This design was run with a modified .lib file in place of the original IHP SG13G2 PDK's. Gate delays, capacitances and power were changed (see the excerpt below), so these are not the results of the original IHP SG13G2. The PDK's .lef, .gds and wire RC files are unchanged.

$ cat src/rtl/ps2_keycode_tracker_if.sv
// PS/2 keyboard pins and the held-key outputs bundled for the keycode tracker.
// The keyboard side drives the raw PS/2 lines; the tracker drives the key state.
interface ps2_keycode_tracker_if;
    logic        ps2_clk;
    logic        ps2_data;
    logic [31:0] keycode;
    logic        key_event;
    logic        frame_err;

    modport master (
        output ps2_clk,
        output ps2_data,
        input  keycode,
        input  key_event,
        input  frame_err
    );

    modport slave (
        input  ps2_clk,
        input  ps2_data,
        output keycode,
        output key_event,
        output frame_err
    );
endinterface

$ cat src/rtl/ps2_keycode_tracker.sv
// PS/2 scan-code set 2 receiver that keeps up to four held keys as USB HID usages.
// Each byte of keycode is one slot; prefixes E0/F0 select extended keys and releases.
module ps2_keycode_tracker #(
    parameter int unsigned FILTER_LEN     = 8,
    parameter int unsigned TIMEOUT_CYCLES = 100000
) (
    input  logic                  Clk,
    input  logic                  Reset_n,
    ps2_keycode_tracker_if.slave  bus
);
    localparam int FCW = $clog2(FILTER_LEN + 1);
    localparam int TCW = $clog2(TIMEOUT_CYCLES + 1);

    typedef enum logic [1:0] {
        ST_IDLE   = 2'd0,
        ST_DATA   = 2'd1,
        ST_PARITY = 2'd2,
        ST_STOP   = 2'd3
    } state_t;

    function automatic logic odd_weight(input logic [7:0] b, input logic p);
        return (^{b, p}) == 1'b1;
    endfunction

    function automatic logic [7:0] hid_usage(input logic ext, input logic [7:0] code);
        logic [7:0] u;
        case ({ext, code})
            9'h01C:  u = 8'h04;
            9'h023:  u = 8'h07;
            9'h01D:  u = 8'h1A;
            9'h01B:  u = 8'h16;
            9'h029:  u = 8'h2C;
            9'h05A:  u = 8'h28;
            9'h076:  u = 8'h29;
            9'h16B:  u = 8'h50;
            9'h174:  u = 8'h4F;
            9'h175:  u = 8'h52;
            9'h172:  u = 8'h51;
            default: u = 8'h00;
        endcase
        return u;
    endfunction

    // An already-held usage is ignored; a new one takes the lowest empty slot or is dropped.
    function automatic logic [31:0] press_key(input logic [31:0] kc, input logic [7:0] u);
        logic [31:0] r;
        logic        done;
        r    = kc;
        done = (u == 8'h00);
        for (int i = 0; i < 4; i++) begin
            if (kc[i*8 +: 8] == u) begin
                done = 1'b1;
            end else begin
                done = done;
            end
        end
        for (int i = 0; i < 4; i++) begin
            if (!done && (kc[i*8 +: 8] == 8'h00)) begin
                r[i*8 +: 8] = u;
                done        = 1'b1;
            end else begin
                done = done;
            end
        end
        return r;
    endfunction

    function automatic logic [31:0] release_key(input logic [31:0] kc, input logic [7:0] u);
        logic [31:0] r;
        r = kc;
        for (int i = 0; i < 4; i++) begin
            if ((u != 8'h00) && (kc[i*8 +: 8] == u)) begin
                r[i*8 +: 8] = 8'h00;
            end else begin
                r[i*8 +: 8] = kc[i*8 +: 8];
            end
        end
        return r;
    endfunction

    logic           clk_meta_q, clk_sync_q, data_meta_q, data_sync_q;
    logic           filt_q, filt_d;
    logic [FCW-1:0] fcnt_q, fcnt_d;
    logic           strobe_s;
    state_t         state_q, state_d;
    logic [2:0]     bitcnt_q, bitcnt_d;
    logic [7:0]     shift_q, shift_d;
    logic           parity_q, parity_d;
    logic [TCW-1:0] tcnt_q, tcnt_d;
    logic           timeout_s;
    logic           byte_rdy_q, byte_rdy_d;
    logic           frame_err_q, frame_err_d;
    logic           ext_q, ext_d, brk_q, brk_d;
    logic [31:0]    keycode_q, keycode_d;
    logic           key_event_q, key_event_d;
    logic [7:0]     usage_s;

    // Two-flop synchronisers; both lines idle high.
    always_ff @(posedge Clk or negedge Reset_n) begin
        if (!Reset_n) begin
            clk_meta_q  <= 1'b1;
            clk_sync_q  <= 1'b1;
            data_meta_q <= 1'b1;
            data_sync_q <= 1'b1;
        end else begin
            clk_meta_q  <= bus.ps2_clk;
            clk_sync_q  <= clk_meta_q;
            data_meta_q <= bus.ps2_data;
            data_sync_q <= data_meta_q;
        end
    end

    // Glitch filter; the strobe fires on the cycle the filtered level falls.
    always_comb begin
        filt_d   = filt_q;
        fcnt_d   = fcnt_q;
        strobe_s = 1'b0;
        if (clk_sync_q == filt_q) begin
            fcnt_d = {FCW{1'b0}};
        end else if (fcnt_q == FCW'(FILTER_LEN - 1)) begin
            filt_d   = clk_sync_q;
            fcnt_d   = {FCW{1'b0}};
            strobe_s = filt_q;
        end else begin
            fcnt_d = fcnt_q + FCW'(1);
        end
    end

    // Filter state.
    always_ff @(posedge Clk or negedge Reset_n) begin
        if (!Reset_n) begin
            filt_q <= 1'b1;
            fcnt_q <= {FCW{1'b0}};
        end else begin
            filt_q <= filt_d;
            fcnt_q <= fcnt_d;
        end
    end

    // Frame FSM state register.
    always_ff @(posedge Clk or negedge Reset_n) begin
        if (!Reset_n) begin
            state_q <= ST_IDLE;
        end else begin
            state_q <= state_d;
        end
    end

    // Next state, shifter and inter-strobe timeout; a strobe outranks a timeout.
    always_comb begin
        state_d   = state_q;
        bitcnt_d  = bitcnt_q;
        shift_d   = shift_q;
        parity_d  = parity_q;
        tcnt_d    = tcnt_q;
        timeout_s = 1'b0;
        if (strobe_s) begin
            tcnt_d = {TCW{1'b0}};
            case (state_q)
                ST_IDLE: begin
                    if (!data_sync_q) begin
                        state_d  = ST_DATA;
                        bitcnt_d = 3'd0;
                    end else begin
                        state_d = ST_IDLE;
                    end
                end
                ST_DATA: begin
                    shift_d = {data_sync_q, shift_q[7:1]};
                    if (bitcnt_q == 3'd7) begin
                        state_d = ST_PARITY;
                    end else begin
                        bitcnt_d = bitcnt_q + 3'd1;
                    end
                end
                ST_PARITY: begin
                    parity_d = data_sync_q;
                    state_d  = ST_STOP;
                end
                ST_STOP: state_d = ST_IDLE;
                default: state_d = ST_IDLE;
            endcase
        end else if (state_q != ST_IDLE) begin
            if (tcnt_q == TCW'(TIMEOUT_CYCLES - 1)) begin
                timeout_s = 1'b1;
                state_d   = ST_IDLE;
                tcnt_d    = {TCW{1'b0}};
            end else begin
                tcnt_d = tcnt_q + TCW'(1);
            end
        end else begin
            tcnt_d = {TCW{1'b0}};
        end
    end

    // FSM outputs: byte-ready or error from the stop bit, error from timeout.
    always_comb begin
        byte_rdy_d  = 1'b0;
        frame_err_d = timeout_s;
        if (strobe_s && (state_q == ST_STOP)) begin
            if (data_sync_q && odd_weight(shift_q, parity_q)) begin
                byte_rdy_d = 1'b1;
            end else begin
                frame_err_d = 1'b1;
            end
        end else begin
            byte_rdy_d = 1'b0;
        end
    end

    // Frame datapath registers.
    always_ff @(posedge Clk or negedge Reset_n) begin
        if (!Reset_n) begin
            bitcnt_q    <= 3'd0;
            shift_q     <= 8'h00;
            parity_q    <= 1'b0;
            tcnt_q      <= {TCW{1'b0}};
            byte_rdy_q  <= 1'b0;
            frame_err_q <= 1'b0;
        end else begin
            bitcnt_q    <= bitcnt_d;
            shift_q     <= shift_d;
            parity_q    <= parity_d;
            tcnt_q      <= tcnt_d;
            byte_rdy_q  <= byte_rdy_d;
            frame_err_q <= frame_err_d;
        end
    end

    // Byte decode; shift_q still holds the completed byte while byte_rdy_q is high.
    always_comb begin
        ext_d     = ext_q;
        brk_d     = brk_q;
        keycode_d = keycode_q;
        usage_s   = 8'h00;
        if (byte_rdy_q) begin
            if (shift_q == 8'hE0) begin
                ext_d = 1'b1;
            end else if (shift_q == 8'hF0) begin
                brk_d = 1'b1;
            end else begin
                usage_s   = hid_usage(ext_q, shift_q);
                keycode_d = brk_q ? release_key(keycode_q, usage_s)
                                  : press_key(keycode_q, usage_s);
                ext_d     = 1'b0;
                brk_d     = 1'b0;
            end
        end else if (frame_err_q) begin
            ext_d = 1'b0;
            brk_d = 1'b0;
        end else begin
            usage_s = 8'h00;
        end
        key_event_d = (keycode_d != keycode_q);
    end

    // Key state and output registers.
    always_ff @(posedge Clk or negedge Reset_n) begin
        if (!Reset_n) begin
            ext_q       <= 1'b0;
            brk_q       <= 1'b0;
            keycode_q   <= 32'h0000_0000;
            key_event_q <= 1'b0;
        end else begin
            ext_q       <= ext_d;
            brk_q       <= brk_d;
            keycode_q   <= keycode_d;
            key_event_q <= key_event_d;
        end
    end

    assign bus.keycode   = keycode_q;
    assign bus.key_event = key_event_q;
    assign bus.frame_err = frame_err_q;
endmodule

$ cat src/flat_wrapper.sv
// flat-port wrapper written by rule: the top's interface ports become plain ports
module ps2_keycode_tracker_flat 
#(
    parameter int unsigned FILTER_LEN     = 8,
    parameter int unsigned TIMEOUT_CYCLES = 100000
)
  (Clk, Reset_n, bus_ps2_clk, bus_ps2_data, bus_keycode, bus_key_event, bus_frame_err);
  ps2_keycode_tracker_if bus_i ();
  input  logic Clk;
  input  logic Reset_n;
  input wire logic [$bits(bus_i.ps2_clk)-1:0] bus_ps2_clk;
  input wire logic [$bits(bus_i.ps2_data)-1:0] bus_ps2_data;
  output wire logic [$bits(bus_i.keycode)-1:0] bus_keycode;
  output wire logic [$bits(bus_i.key_event)-1:0] bus_key_event;
  output wire logic [$bits(bus_i.frame_err)-1:0] bus_frame_err;
  assign bus_i.ps2_clk = bus_ps2_clk;
  assign bus_i.ps2_data = bus_ps2_data;
  assign bus_keycode = bus_i.keycode;
  assign bus_key_event = bus_i.key_event;
  assign bus_frame_err = bus_i.frame_err;
  ps2_keycode_tracker #(.FILTER_LEN(FILTER_LEN), .TIMEOUT_CYCLES(TIMEOUT_CYCLES)) u_core (.Clk(Clk), .Reset_n(Reset_n), .bus(bus_i));
endmodule
$ cat config.mk
export PLATFORM = ihp-sg13g2
export DESIGN_NAME = ps2_keycode_tracker_flat
export DESIGN_NICKNAME = d
export VERILOG_FILES = /design/src/rtl/ps2_keycode_tracker_if.sv /design/src/rtl/ps2_keycode_tracker.sv /design/src/flat_wrapper.sv
export SDC_FILE = /design/constraint.sdc
export NUM_CORES = 1
export LEC_CHECK = 0
export BUFFER_PORTS_ARGS = -buffer_cell sg13g2_buf_2
export CORE_ASPECT_RATIO = 0.6
export CORE_MARGIN = 22
export CORE_UTILIZATION = 60
export CTS_BUF_LIST = sg13g2_buf_8 sg13g2_buf_16
export DETAILED_ROUTE_END_ITERATION = 16
export LIB_FILES = /design/modified/sg13g2_stdcell_typ_1p20V_25C.lib
export PLACE_DENSITY = 0.79
export RECOVER_POWER = 100
export SLEW_MARGIN = 15
export SYNTH_ARGS = -nofsm -noshare
export SYNTH_HDL_FRONTEND = slang
export SYNTH_SLANG_ARGS = --single-unit
$ cat constraint.sdc
create_clock -name Clk -period 1.6 [get_ports Clk]
set_input_delay 0.08 -clock Clk [delete_from_list [all_inputs] [get_ports Clk]]
set_output_delay 0.08 -clock Clk [all_outputs]
set_load 0.05 [all_outputs]
$ cat ihp-sg13g2_excerpts/config.mk
# From ihp-sg13g2/config.mk (excerpt)
# A value set with ?= is a default, which the design's own settings replace.
export DONT_USE_CELLS += \
sg13g2_lgcp_1 \
sg13g2_sighold \
sg13g2_slgcp_1 \
sg13g2_dfrbp_2
export CORE_MARGIN ?= 17.5
export PLACE_DENSITY ?= 0.65
export MIN_ROUTING_LAYER    ?= Metal2
export MAX_ROUTING_LAYER    ?= Metal5
$ cat ihp-sg13g2_excerpts/tech.lef
# From ihp-sg13g2/lef/sg13g2_tech.lef (excerpt)
LAYER Metal1
  TYPE ROUTING ;
  DIRECTION HORIZONTAL ;
  PITCH 0.42 ;
  WIDTH 0.16 ;
END Metal1
LAYER Metal2
  TYPE ROUTING ;
  DIRECTION VERTICAL ;
  PITCH 0.48 ;
  WIDTH 0.20 ;
END Metal2
LAYER Metal3
  TYPE ROUTING ;
  DIRECTION HORIZONTAL ;
  PITCH 0.42 ;
  WIDTH 0.20 ;
END Metal3
LAYER Metal4
  TYPE ROUTING ;
  DIRECTION VERTICAL ;
  PITCH 0.48 ;
  WIDTH 0.20 ;
END Metal4
LAYER Metal5
  TYPE ROUTING ;
  DIRECTION HORIZONTAL ;
  PITCH 0.42 ;
  WIDTH 0.20 ;
END Metal5
# From ihp-sg13g2/lef/sg13g2_stdcell.lef (excerpt)
SITE CoreSite
  CLASS CORE ;
  SIZE 0.48 BY 3.78 ;
END CoreSite
$ cat ihp-sg13g2_excerpts/setRC.tcl
# From ihp-sg13g2/setRC.tcl (excerpt)
# Resistance in kohm and capacitance in pF, per um of wire. Final timing uses extracted values instead.
set_layer_rc -layer Metal2 -resistance 2.53519E-03 -capacitance 1.69121E-04
set_layer_rc -layer Metal3 -resistance 1.54329E-03 -capacitance 1.82832E-04
set_layer_rc -layer Metal4 -resistance 6.31424E-04 -capacitance 1.66454E-04
set_layer_rc -layer Metal5 -resistance 6.84051E-04 -capacitance 8.57431E-05
set_wire_rc -signal -resistance 2.07259E-03 -capacitance 1.73072E-04
set_wire_rc -clock -resistance 2.48603E-03 -capacitance 1.44812E-04
$ cat ihp-sg13g2_excerpts/modified/cells.lib
/* Modified .lib (not the original IHP SG13G2 values) */
/* An excerpt, not the whole library; the values are the modified ones that the flow read. Cells:
   for some kinds of gate, the type with the most instances after synthesis. Some cells of the worst
   setup path after layout are included. Some of that path's arcs have their delay table, with only
   the index points near the path's slews and loads. Where several tables fit an arc's edges, the
   slowest sets its delay; tables that set no delay on this path are left out. The other tables are
   samples, cut to their first index points. Everything else is left out. */
/* /design/modified/sg13g2_stdcell_typ_1p20V_25C.lib (modified) */
library (sg13g2_stdcell_typ_1p20V_25C) {
  delay_model : table_lookup;
  capacitive_load_unit (1,pf);
  leakage_power_unit : "1pW";
  time_unit : "1ns";
  voltage_unit : "1V";
  nom_voltage : 1.2;
  power_lut_template (POWER_7x7ds1) {
    variable_1 : input_transition_time;
    variable_2 : total_output_net_capacitance;
  }
  lu_table_template (TIMING_DELAY_7x7ds1) {
    variable_1 : input_net_transition;
    variable_2 : total_output_net_capacitance;
  }
  power_lut_template (passive_POWER_7x1ds1) {
    variable_1 : input_transition_time;
  }
  cell (sg13g2_a21o_1) {
    area : 12.7008;
    pin (X) {
      direction : "output";
      function : "((A1*A2)+B1)";
      timing () {
        related_pin : "B1";
        timing_sense : positive_unate;
        timing_type : combinational;
        when : "(A1 * !A2)";
        cell_rise (TIMING_DELAY_7x7ds1) {
          index_1 ("0.0186, 0.0966");
          index_2 ("0.001, 0.0234");
          values ( \
            "0.0534228, 0.120374", \
            "0.0878181, 0.156345" \
          );
        }
      }
    }
    pin (A1) {
      direction : "input";
      capacitance : 0.00201101;
    }
    pin (A2) {
      direction : "input";
      capacitance : 0.00207743;
    }
    pin (B1) {
      direction : "input";
      capacitance : 0.00194741;
    }
  }
  cell (sg13g2_a21oi_1) {
    area : 9.072;
    cell_leakage_power : 201.48;
    pin (Y) {
      direction : "output";
      function : "!((A1*A2)+B1)";
    }
    pin (A1) {
      direction : "input";
      capacitance : 0.0022303;
    }
    pin (A2) {
      direction : "input";
      capacitance : 0.00225662;
    }
    pin (B1) {
      direction : "input";
      capacitance : 0.00212993;
    }
  }
  cell (sg13g2_and2_1) {
    area : 9.072;
    cell_leakage_power : 322.007;
    pin (X) {
      direction : "output";
      function : "(A*B)";
      timing () {
        related_pin : "A";
        timing_sense : positive_unate;
        timing_type : combinational;
        cell_rise (TIMING_DELAY_7x7ds1) {
          index_1 ("0.0186, 0.0966");
          index_2 ("0.001, 0.0234, 0.039");
          values ( \
            "0.0510491, 0.104013, 0.137664", \
            "0.0758351, 0.129549, 0.163141" \
          );
        }
      }
    }
    pin (A) {
      direction : "input";
      capacitance : 0.00203405;
    }
    pin (B) {
      direction : "input";
      capacitance : 0.0020289;
    }
  }
  cell (sg13g2_buf_1) {
    area : 7.2576;
    cell_leakage_power : 292.34;
    pin (X) {
      direction : "output";
      function : "A";
    }
    pin (A) {
      direction : "input";
      capacitance : 0.00183335;
    }
  }
  cell (sg13g2_buf_4) {
    area : 14.5152;
    pin (X) {
      direction : "output";
      function : "A";
      timing () {
        related_pin : "A";
        timing_sense : positive_unate;
        timing_type : combinational;
        cell_fall (TIMING_DELAY_7x7ds1) {
          index_1 ("0.0966, 0.174");
          index_2 ("0.001, 0.0936");
          values ( \
            "0.0658978, 0.108936", \
            "0.0821865, 0.126602" \
          );
        }
      }
    }
    pin (A) {
      direction : "input";
      capacitance : 0.00299874;
    }
  }
  cell (sg13g2_dfrbpq_1) {
    area : 48.9888;
    cell_leakage_power : 633.04;
    pin (Q) {
      direction : "output";
      function : "IQ";
    }
    pin (CLK) {
      direction : "input";
      capacitance : 0.00204956;
      internal_power () {
        rise_power (passive_POWER_7x1ds1) {
          index_1 ("0.0186, 0.0966");
          values ( \
            "0.00684902, 0.00660951" \
          );
        }
      }
    }
    pin (D) {
      direction : "input";
      capacitance : 0.00105052;
    }
    pin (RESET_B) {
      direction : "input";
      capacitance : 0.00376413;
    }
    ff (IQ,IQN) {
      clear : "RESET_B'";
      clocked_on : "CLK";
      next_state : "D";
    }
  }
  cell (sg13g2_dfrbpq_2) {
    area : 50.8032;
    pin (Q) {
      direction : "output";
      function : "IQ";
      timing () {
        related_pin : "CLK";
        timing_sense : non_unate;
        timing_type : rising_edge;
        cell_rise (TIMING_DELAY_7x7ds1) {
          index_1 ("0.0186, 0.0966");
          index_2 ("0.001, 0.0468");
          values ( \
            "0.133983, 0.191396", \
            "0.164022, 0.221428" \
          );
        }
      }
    }
    pin (CLK) {
      direction : "input";
      capacitance : 0.0020565;
    }
    pin (D) {
      direction : "input";
      capacitance : 0.00105323;
    }
    pin (RESET_B) {
      direction : "input";
      capacitance : 0.00379673;
    }
    ff (IQ,IQN) {
      clear : "RESET_B'";
      clocked_on : "CLK";
      next_state : "D";
    }
  }
  cell (sg13g2_inv_1) {
    area : 5.4432;
    cell_leakage_power : 171.369;
    pin (Y) {
      direction : "output";
      function : "!(A)";
      timing () {
        related_pin : "A";
        timing_sense : negative_unate;
        timing_type : combinational;
        cell_rise (TIMING_DELAY_7x7ds1) {
          index_1 ("0.0186, 0.0966, 0.174");
          index_2 ("0.001, 0.0234");
          values ( \
            "0.0185082, 0.0764072", \
            "0.0358501, 0.114641", \
            "0.0445134, 0.144927" \
          );
        }
      }
    }
    pin (A) {
      direction : "input";
      capacitance : 0.00298215;
    }
  }
  cell (sg13g2_mux2_1) {
    area : 18.144;
    cell_leakage_power : 468.044;
    pin (X) {
      direction : "output";
      function : "(!S*A0)+(S*A1)";
      timing () {
        related_pin : "A0";
        timing_sense : positive_unate;
        timing_type : combinational;
        cell_rise (TIMING_DELAY_7x7ds1) {
          index_1 ("0.0186, 0.0966, 0.174");
          index_2 ("0.001, 0.0234, 0.039");
          values ( \
            "0.0598771, 0.1134, 0.147043", \
            "0.0867929, 0.140568, 0.174284", \
            "0.105109, 0.159561, 0.193385" \
          );
        }
      }
    }
    pin (A0) {
      direction : "input";
      capacitance : 0.00211322;
    }
    pin (A1) {
      direction : "input";
      capacitance : 0.0021923;
    }
    pin (S) {
      direction : "input";
      capacitance : 0.00383824;
    }
  }
  cell (sg13g2_nand2_1) {
    area : 7.2576;
    cell_leakage_power : 103.994;
    pin (Y) {
      direction : "output";
      function : "!(A*B)";
      internal_power () {
        related_pin : "B";
        rise_power (POWER_7x7ds1) {
          index_1 ("0.0186, 0.0966");
          index_2 ("0.001, 0.0234");
          values ( \
            "0.00157288, 0.00169185", \
            "0.00144987, 0.00158208" \
          );
        }
      }
    }
    pin (A) {
      direction : "input";
      capacitance : 0.00222217;
    }
    pin (B) {
      direction : "input";
      capacitance : 0.00229315;
    }
  }
  cell (sg13g2_nand3_1) {
    area : 9.072;
    pin (Y) {
      direction : "output";
      function : "!(A*B*C)";
      timing () {
        related_pin : "A";
        timing_sense : negative_unate;
        timing_type : combinational;
        cell_fall (TIMING_DELAY_7x7ds1) {
          index_1 ("0.0186, 0.0966");
          index_2 ("0.001, 0.0234, 0.039");
          values ( \
            "0.0518369, 0.212687, 0.322501", \
            "0.0819163, 0.256156, 0.366595" \
          );
        }
      }
    }
    pin (A) {
      direction : "input";
      capacitance : 0.00221742;
    }
    pin (B) {
      direction : "input";
      capacitance : 0.00231731;
    }
    pin (C) {
      direction : "input";
      capacitance : 0.00229396;
    }
  }
  cell (sg13g2_nor2_1) {
    area : 7.2576;
    cell_leakage_power : 179.115;
    pin (Y) {
      direction : "output";
      function : "!(A+B)";
      timing () {
        related_pin : "B";
        timing_sense : negative_unate;
        timing_type : combinational;
        cell_fall (TIMING_DELAY_7x7ds1) {
          index_1 ("0.0186, 0.0966, 0.174");
          index_2 ("0.001, 0.0234, 0.039");
          values ( \
            "0.0146989, 0.0494062, 0.0725014", \
            "0.0289417, 0.0802533, 0.105318", \
            "0.0365442, 0.103285, 0.132786" \
          );
        }
      }
    }
    pin (A) {
      direction : "input";
      capacitance : 0.00340556;
    }
    pin (B) {
      direction : "input";
      capacitance : 0.00326935;
    }
  }
  cell (sg13g2_o21ai_1) {
    area : 9.072;
    cell_leakage_power : 193.759;
    pin (Y) {
      direction : "output";
      function : "!((A1+A2)*B1)";
      timing () {
        related_pin : "A2";
        timing_sense : negative_unate;
        timing_type : combinational;
        cell_rise (TIMING_DELAY_7x7ds1) {
          index_1 ("0.0186, 0.0966");
          index_2 ("0.001, 0.0234");
          values ( \
            "0.0456174, 0.168764", \
            "0.06856, 0.196554" \
          );
        }
      }
      internal_power () {
        related_pin : "B1";
        rise_power (POWER_7x7ds1) {
          index_1 ("0.0186, 0.0966");
          index_2 ("0.001, 0.0234, 0.039");
          values ( \
            "0.00207137, 0.00269951, 0.00269018", \
            "0.00188378, 0.00241082, 0.00245849" \
          );
        }
      }
    }
    pin (A1) {
      direction : "input";
      capacitance : 0.00249495;
    }
    pin (A2) {
      direction : "input";
      capacitance : 0.00247204;
    }
    pin (B1) {
      direction : "input";
      capacitance : 0.00237513;
    }
  }
  cell (sg13g2_or2_2) {
    area : 10.8864;
    pin (X) {
      direction : "output";
      function : "(A+B)";
      timing () {
        related_pin : "B";
        timing_sense : positive_unate;
        timing_type : combinational;
        cell_rise (TIMING_DELAY_7x7ds1) {
          index_1 ("0.174, 0.3294, 0.6408");
          index_2 ("0.001, 0.0468");
          values ( \
            "0.1259, 0.198658", \
            "0.162825, 0.239978", \
            "0.215424, 0.302061" \
          );
        }
      }
    }
    pin (A) {
      direction : "input";
      capacitance : 0.00265258;
    }
    pin (B) {
      direction : "input";
      capacitance : 0.00246632;
    }
  }
  cell (sg13g2_or4_1) {
    area : 14.5152;
    cell_leakage_power : 292.897;
    pin (X) {
      direction : "output";
      function : "(A+B+C+D)";
    }
    pin (A) {
      direction : "input";
      capacitance : 0.00279488;
    }
    pin (B) {
      direction : "input";
      capacitance : 0.00269692;
    }
    pin (C) {
      direction : "input";
      capacitance : 0.00266154;
    }
    pin (D) {
      direction : "input";
      capacitance : 0.00257287;
    }
  }
  cell (sg13g2_tielo) {
    area : 7.2576;
    cell_leakage_power : 137.678;
    pin (L_LO) {
      direction : "output";
      function : "0";
    }
  }
  cell (sg13g2_xnor2_1) {
    area : 14.5152;
    cell_leakage_power : 315.523;
    pin (Y) {
      direction : "output";
      function : "!(A^B)";
    }
    pin (A) {
      direction : "input";
      capacitance : 0.00477852;
    }
    pin (B) {
      direction : "input";
      capacitance : 0.00432506;
    }
  }
  cell (sg13g2_xor2_1) {
    area : 14.5152;
    pin (X) {
      direction : "output";
      function : "(A^B)";
      timing () {
        related_pin : "B";
        timing_sense : positive_unate;
        timing_type : combinational;
        when : "!A";
        cell_rise (TIMING_DELAY_7x7ds1) {
          index_1 ("0.0186, 0.0966, 0.174");
          index_2 ("0.001, 0.0234");
          values ( \
            "0.0883334, 0.239949", \
            "0.125288, 0.279466", \
            "0.150412, 0.304681" \
          );
        }
      }
    }
    pin (A) {
      direction : "input";
      capacitance : 0.00488348;
    }
    pin (B) {
      direction : "input";
      capacitance : 0.00436527;
    }
  }
}
# results with the modified .lib
---- Yosys cells after proc, flatten, opt, wreduce, memory -nomap -nowiden ----
Cells that the tools add are included.
storage, ports and cells
  input bits .............................. 4
  register bits after elaboration ......... 77
  word-level logic and storage cells ...... 150
operators by class
  add/sub/neg operators ................... 3
  eq/ne operators ......................... 30
  bitwise logic cells ..................... 1
  mux-type cells .......................... 65
  reduce and logical (&&, ||, !) cells .... 34
operators by type and width
  operator                                                               number
  32-bit two-way mux                                                     4
  8-bit two-way mux                                                      11
  7-bit one-hot mux with 11 select lines                                 1
  17-bit two-way mux                                                     3
  8-bit zero test                                                        5
  9-bit equality test, second input constant                             4
  1-bit two-way mux                                                      36
  8-bit equality test                                                    4
  32-bit inequality test                                                 1
  9-bit by 5-bit equality test with 1-bit output, second input constant  3
  9-bit by 6-bit equality test with 1-bit output, second input constant  2
  9-bit by 7-bit equality test with 1-bit output, second input constant  2
  17-bit by 1-bit adder with 17-bit output, second input constant        1
  17-bit equality test, second input constant                            1
  8-bit equality test, second input constant                             2
  1-bit logical AND                                                      10
  2-bit AND reduction                                                    5
  2-bit nonzero test                                                     5
  9-bit XOR reduction                                                    1
  2-bit two-way mux                                                      4
  4-bit two-way mux                                                      2
  2-bit one-hot mux with 4 select lines                                  1
  8-bit nonzero test                                                     1
  3-bit two-way mux                                                      2
  other kinds (15)                                                       22

---- Depth between registers and ports, before layout ----
  word-level depth ........................ 39
  depth in mapped cells ................... 14
  gate-level depth less buffers ........... 9

---- Worst setup path before layout ----
No wires, ideal clock.
  path kind ............................... reg-to-reg
  from .................................... register u_core.ext_q
  to ...................................... register u_core.keycode_q[18], in the netlist u_core.bus.keycode[18]
  stages on the path, launching flop included .. 14
  required time ........................... 1502 ps
  period minus slack after synthesis ...... 1413 ps
  arrival ................................. 1314 ps
  slack ................................... 187 ps
  library setup time ...................... 98 ps
  cells stage by stage .................... dfrbpq_1 -> buf_8 -> or3_1 -> or4_1 -> nand3_1 -> a21o_1 -> buf_8 -> xor2_1 -> nor2_1 -> a22oi_1 -> nand4_1 -> buf_4 -> buf_16 -> o21ai_1
between the ends
  cells in the longest elaborated chain, start to end .. 32
RTL lines
  what                                                    line                                                  RTL
  from (decl)                                             ps2_keycode_tracker.sv:93                             logic ext_q, ext_d, brk_q, brk_d;
  from (signal assigned)                                  ps2_keycode_tracker.sv:265                            ext_q <= ext_d;
  9-bit equality test, or another cell as far along       ps2_keycode_tracker.sv:27                             case ({ext, code})
  7-bit one-hot mux with 11 select lines (*)              ps2_keycode_tracker.sv:27
  8-bit two-way mux (*)                                   ps2_keycode_tracker.sv:239                            end else if (shift_q == 8'hF0) begin
  8-bit two-way mux (*)                                   ps2_keycode_tracker.sv:237                            if (shift_q == 8'hE0) begin
  8-bit two-way mux (*)                                   ps2_keycode_tracker.sv:236                            if (byte_rdy_q) begin
  8-bit equality test or 8-bit zero test (tied branches)  ps2_keycode_tracker.sv:51, ps2_keycode_tracker.sv:49
  1-bit two-way mux (4 in series)                         ps2_keycode_tracker.sv:51                             if (kc[i*8 +: 8] == u) begin
  1-bit two-way mux                                       ps2_keycode_tracker.sv:239
  [14 not listed]                                         --
  1-bit zero test                                         ps2_keycode_tracker.sv:58                             if (!done && (kc[i*8 +: 8] == 8'h00)) begin
  1-bit logical AND                                       ps2_keycode_tracker.sv:58
  8-bit two-way mux                                       ps2_keycode_tracker.sv:58
  32-bit two-way mux (*)                                  ps2_keycode_tracker.sv:243                            keycode_d = brk_q ? release_key(keycode_q, usage_s)
  32-bit two-way mux (*)                                  ps2_keycode_tracker.sv:239
  32-bit two-way mux (*)                                  ps2_keycode_tracker.sv:237
  32-bit two-way mux (*)                                  ps2_keycode_tracker.sv:236
  via u_core.keycode_d[18]                                ps2_keycode_tracker.sv:94                             logic [31:0] keycode_q, keycode_d;
  to (signal assigned)                                    ps2_keycode_tracker.sv:267                            keycode_q <= keycode_d;
  to (decl)                                               ps2_keycode_tracker.sv:94
Mark *: on every way through the listed nets, which the timed path passes. The rest lies on a longest branch. The select of a mux whose other input is x is not followed.
A chain may end at the register's enable or synchronous reset.

---- Worst setup path in the final report ----
  from .................................... register u_core.ext_q
  to ...................................... register u_core.key_event_q, in the netlist u_core.bus.key_event
between the ends
  cells in the longest elaborated chain, start to end .. 39
RTL lines
  what                                                    line                                                                             RTL
  9-bit equality test, or another cell as far along       ps2_keycode_tracker.sv:27
  7-bit one-hot mux with 11 select lines (*)              ps2_keycode_tracker.sv:27
  8-bit two-way mux (*)                                   ps2_keycode_tracker.sv:239
  8-bit two-way mux (*)                                   ps2_keycode_tracker.sv:237
  8-bit two-way mux (*)                                   ps2_keycode_tracker.sv:236
  8-bit equality test or 8-bit zero test (tied branches)  ps2_keycode_tracker.sv:51, ps2_keycode_tracker.sv:72, ps2_keycode_tracker.sv:49
  1-bit two-way mux (4 in series)                         ps2_keycode_tracker.sv:51
  1-bit two-way mux                                       ps2_keycode_tracker.sv:239
  [21 not listed]                                         --
  1-bit logical AND                                       ps2_keycode_tracker.sv:58
  8-bit two-way mux                                       ps2_keycode_tracker.sv:58
  32-bit two-way mux (*)                                  ps2_keycode_tracker.sv:243
  32-bit two-way mux (*)                                  ps2_keycode_tracker.sv:239
  32-bit two-way mux (*)                                  ps2_keycode_tracker.sv:237
  32-bit two-way mux (*)                                  ps2_keycode_tracker.sv:236
  32-bit inequality test (*)                              ps2_keycode_tracker.sv:254                                                       key_event_d = (keycode_d != keycode_q);
  via u_core.key_event_d                                  ps2_keycode_tracker.sv:95                                                        logic key_event_q, key_event_d;
  to (signal assigned)                                    ps2_keycode_tracker.sv:268                                                       key_event_q <= key_event_d;
  to (decl)                                               ps2_keycode_tracker.sv:95
Marks and branches as above.

---- Cells and area after synthesis, for the excerpt's cell types ----
cells by type
  library cell                   number  area of all instances (µm²)
  nand2_1                        87      631.4
  dfrbpq_1                       73      3576.2
  nor2_1                         54      391.9
  o21ai_1                        52      471.7
  buf_1                          32      232.2
  a21oi_1                        25      226.8
  xnor2_1                        20      290.3
  xor2_1                         20      290.3
  nand3_1                        19      172.4
  inv_1                          17      92.5
  and2_1                         15      136.1
  mux2_1                         9       163.3
  or4_1                          5       72.6
  a21o_1                         4       50.8
  buf_4                          2       29.0
  or2_2                          1       10.9
  tielo                          1       7.3
  types not in the excerpt (19)  115     1353.4
  all cells                      551     8199.1

---- Slew, load and delay along the final worst setup path ----
Loads are pin plus wire capacitance. Wire resistance can move a delay away from a plain table lookup.
start of the path
  path kind ............................... reg-to-reg
  clock arrival at the launching flip-flop .. 0.1669 ns
arc by arc
  library cell  arc     transitions  input wire delay (ns)  input transition (ns)  fanout  load capacitance (pF)  arc delay (ns)  arrival at the output (ns)
  dfrbpq_2      CLK->Q  rise->rise   0.0000                 0.0166                 5       0.0262                 0.1646          0.3315
  buf_8         A->X    rise->rise   0.0004                 0.0518                 5       0.0245                 0.0536          0.3854
  buf_1         A->X    rise->rise   0.0001                 0.0176                 1       0.0083                 0.0466          0.4322
  nand3_1       A->Y    rise->fall   0.0002                 0.0280                 1       0.0126                 0.1391          0.5714
  nor4_1        D->Y    fall->rise   0.0002                 0.1473                 2       0.0135                 0.1758          0.7475
  or2_2         B->X    rise->rise   0.0002                 0.1890                 4       0.0243                 0.1666          0.9143
  a21o_1        B1->X   rise->rise   0.0002                 0.0634                 4       0.0188                 0.1272          1.0417
  xor2_1        B->X    rise->rise   0.0002                 0.0894                 1       0.0094                 0.1793          1.2212
  nor2_1        B->Y    rise->fall   0.0001                 0.1234                 2       0.0106                 0.0557          1.2770
  a22oi_1       B2->Y   fall->rise   0.0002                 0.0391                 1       0.0058                 0.0856          1.3628
  nand4_1       C->Y    rise->fall   0.0001                 0.0882                 1       0.0041                 0.1502          1.5131
  buf_4         A->X    fall->fall   0.0000                 0.1093                 7       0.0572                 0.0937          1.6068
  buf_8         A->X    fall->fall   0.0007                 0.0394                 3       0.0148                 0.0513          1.6589
  o21ai_1       A2->Y   fall->rise   0.0001                 0.0144                 1       0.0066                 0.0748          1.7338
end of the path
  arrival ................................. 1.7339 ns
  required time ........................... 1.6600 ns
  slack ................................... -0.0739 ns

# results with the modified .lib
==> results.json <==
{
  "clk_pin_slew_ns": 0.02,
  "crit_path_max_fanout": 7,
  "rows": 23,
  "cts_buffers": 17,
  "wl_mm": 19.44,
  "finalCritPeriodShare": 1.046,
  "wl_metal2_mm": 8.160,
  "grt-ovfl-total": 0,
  "p_leak_nw": 611.1,
  "worst_path_dominant_cell_family": "simple AND/OR/NAND/NOR gates",
  "yosysTopAreaCell": "dfrbpq_1",
  "grt_pass1_vias": 4279,
  "placedCellCount": 608,
  "worstSetupEndpointType": "flip-flop",
  "grt_max_degree": 17,
  "required_ns": 1.66,
  "final_cells": 671,
  "synth_top_area_share": 0.4362,
  "synth_compound_area_frac": 0.1086,
  "syn2layout_area_growth_pct": 19.03,
  "postRouteAntennaNets": 0,
  "max-cap-violations": 0,
  "synth_cells": 551,
  "timing.fmax_mhz": 597.4,
  "vias": 4623,
  "arrival_ns": 1.73,
  "die_w_um": 194.9,
  "ys_types": 36,
  "worstMarginPinSlew_ns": 0.3086,
  "ios": 38,
  "syn_area_per_cell_um2": 14.88,
  "ys_seq_elements": 73,
  "dieArea_mm2": 0.02623,
  "synth_simple_gate_area_share": 0.2917,
  "fill_cells": 549,
  "fin_worst_skew_ns": 0.005860,
  "cts_max_path_buffers": 2,
  "fin_ws_ns": -0.07386,
  "rsz0062_at_grt": "yes",
  "status": "finished, violations left",
  "slew_headroom": 0.8769,
  "total_power_mw": 3.314,
  "finalInstanceArea_mm2": 0.009760,
  "layout_common_cells": "buf_1, nand2_1, dfrbpq_1",
  "cp_num_buf_inv": 4,
  "whs_ns": 0.1039,
  "antenna_cells": 0,
  "crit_path_cell_trace": "buf_8 -> buf_1 -> nand3_1 -> nor4_1 -> or2_2 -> a21o_1 -> xor2_1 -> nor2_1 -> a22oi_1 -> nand4_1 -> buf_4 -> buf_8 -> o21ai_1",
  "htreeDepth": 4,
  "setup_viol": 29,
  "maxSlewViolCount": 0,
  "fp.dieH_um": 134.6,
  "final_hold_viol_count": 0,
  "slowest_delay_ns": 0.18,
  "yosysWarnings": 1,
  "synth_comb_area_leader": "simple AND/OR/NAND/NOR gates",
  "dr_wl_metal4_mm": 1.608,
  "startpoint_type": "flip-flop",
  "nets": 670,
  "synthFlopType": "dfrbpq_1",
  "cts.sinks": 73,
  "ys_top_cells_by_area": "dfrbpq_1, nand2_1, o21ai_1, nor2_1, xnor2_1",
  "worstSetupPathType": "flip-flop to flip-flop",
  "hpwl_mm": 13.51,
  "wl_per_cell_um": 28.98,
  "post_dp_cell_area_mm2": 0.008537,
  "drive_gt1_frac": 0.1118,
  "taps": 0,
  "path_common_cell": "buf_8",
  "r2r_start": "u_core.ext_q$_DFFE_PN0P_",
  "grt_pass1_wl_mm": 27.56,
  "reg2reg_depth": 13,
  "hp-class": "input port to async pin",
  "crit_slowest_cell": "nor4_1",
  "via_per_inst": 6.890,
  "synth-xor-area-share": 0.07081,
  "cts_tree": "built",
  "r2r_end": "u_core.bus.key_event$_DFF_PN0_",
  "r2r_slack_ns": -0.07,
  "cts-root-buf": "buf_8",
  "drtIter0Drc": 317,
  "muxShareOfSynthArea": 0.01992,
  "final_common_cell": "buf_1",
  "place.gp.congestion": 0.5736,
  "io_buffers": 33,
  "grt.total_usage": 0.09017,
  "fin_crit_ns": 1.674,
  "wl_metal3_mm": 9.495,
  "antenna_found_initial": 0,
  "syn_area_mm2": 0.008199,
  "pwr_density_cell_mw_per_mm2": 339.6,
  "drc": 0,
  "start_util": 0.6257,
  "seq_area_frac_synth": 0.4362,
  "drv_fanout": 1,
  "clk_latency_ns": 0.17,
  "violations": "fanout limit, setup timing",
  "post-place-ws_ns": -0.03590,
  "core_area_mm2": 0.01310,
  "first_pass_iters": 4,
  "peakVddDrop_mv": 5.309
}
logic make-up (layout without fill, tap and decap cells):
family | count (synthesis) | count (layout)
AND/OR/NAND/NOR | 271 | 271
flip-flops | 73 | 73
other | 1 | 4
AO/OA/AOI/OAI | 92 | 92
buffers and inverters | 65 | 182
XOR/XNOR | 40 | 40
multiplexers | 9 | 9
power breakdown:
group	internal [mW]	total, mW	switching (mW)
Combinational	0.0393	0.126	0.0868
Clock	1.03	1.58	0.548
Sequential	1.58	1.61	0.0276
worst register-to-register path: cells and delay by family, from the launching register on:
kind	cells	stage delay, ns
DFF	1	0.16
xor gates and xnor gates	1	0.18
AOI/OAI and AO/OA	3	0.29
buffers and inverters	4	0.24
and+or+nand+nor	5	0.70
worst max path at each step:
| stage | depth (start not counted) | end | slack [ns] | start |
|---|---|---|---|---|
| finish | 13 | u_core.bus.key_event$_DFF_PN0_ | -0.07 | u_core.ext_q$_DFFE_PN0P_ |
| global route | 13 | u_core.bus.key_event$_DFF_PN0_ | -0.16 | u_core.ext_q$_DFFE_PN0P_ |
| CTS | 13 | u_core.bus.keycode[21]$_DFF_PN0_ | 0.001 | u_core.shift_q[6]$_DFFE_PN0P_ |
| detailed placement | 12 | u_core.bus.keycode[17]$_DFF_PN0_ | -0.04 | u_core.shift_q[7]$_DFFE_PN0P_ |
| global placement | 12 | u_core.bus.keycode[19]$_DFF_PN0_ | 0.03 | u_core.shift_q[7]$_DFFE_PN0P_ |
| floorplan | 13 | u_core.bus.keycode[18]$_DFF_PN0_ | 0.19 | u_core.ext_q$_DFFE_PN0P_ |
per-stage QoR:
step	TNS, ns	util
after global placement	0	0.6515
final	-1.581	0.7448
after CTS	0	0.7153
after floorplan	0	-
after detailed placement	-0.3989	0.6515
after global routing	-4.111	0.7448
timing repair:
item / CTS / global route
resized for setup: 0 / 31
setup buffers: 2 / 35
pin swaps: 2 / 44
hold buffers: 2 / 0
gates cloned: 0 / 0
endpoints found under the hold margin: 2 / 0
endpoints found under the setup margin: 22 / 29
cell type report:
cell class / instances / area (um2) / share of cell area
tie: 4 / 29.03 / 0.002975
clock buffer: 17 / 749.3 / 0.07678
sequential: 73 / 3589 / 0.3677
clock inverter: 7 / 38.10 / 0.003904
timing repair buffer: 141 / 1174 / 0.1203
inverter: 17 / 92.53 / 0.009481
multi-input combinational: 412 / 4088 / 0.4189
cell usage after synthesis, types with 7 or more instances:
cell       n
nand2_1   87
dfrbpq_1  73
nor2_1    54
o21ai_1   52
buf_1     32
a21oi_1   25
xnor2_1   20
xor2_1    20
nand3_1   19
inv_1     17
nor4_1    17
and2_1    15
nand2b_1  13
nor2b_1   13
nor3_1    12
nand4_1   10
mux2_1     9
buf_2      8
and4_1     7
state kept, by name, indices dropped and copies added, names as in the netlist, 2 cells and up:
register            cells
u_core.bitcnt_q         3
u_core.fcnt_q           4
u_core.state_q          2
u_core.shift_q          8
u_core.bus.keycode     28
u_core.tcnt_q          17
routing by layer:
| layer | track usage | part of all wire | up-vias |
|---|---|---|---|
| Metal1 | - | - | 2145 |
| Metal2 | 0.1934 | 0.42 | 2138 |
| Metal3 | 0.1678 | 0.49 | 310 |
| Metal4 | 0.001054 | 0.083 | 30 |
| Metal5 | 0.001048 | 0.0093 | - |
(Power assumes the default switching activity.)
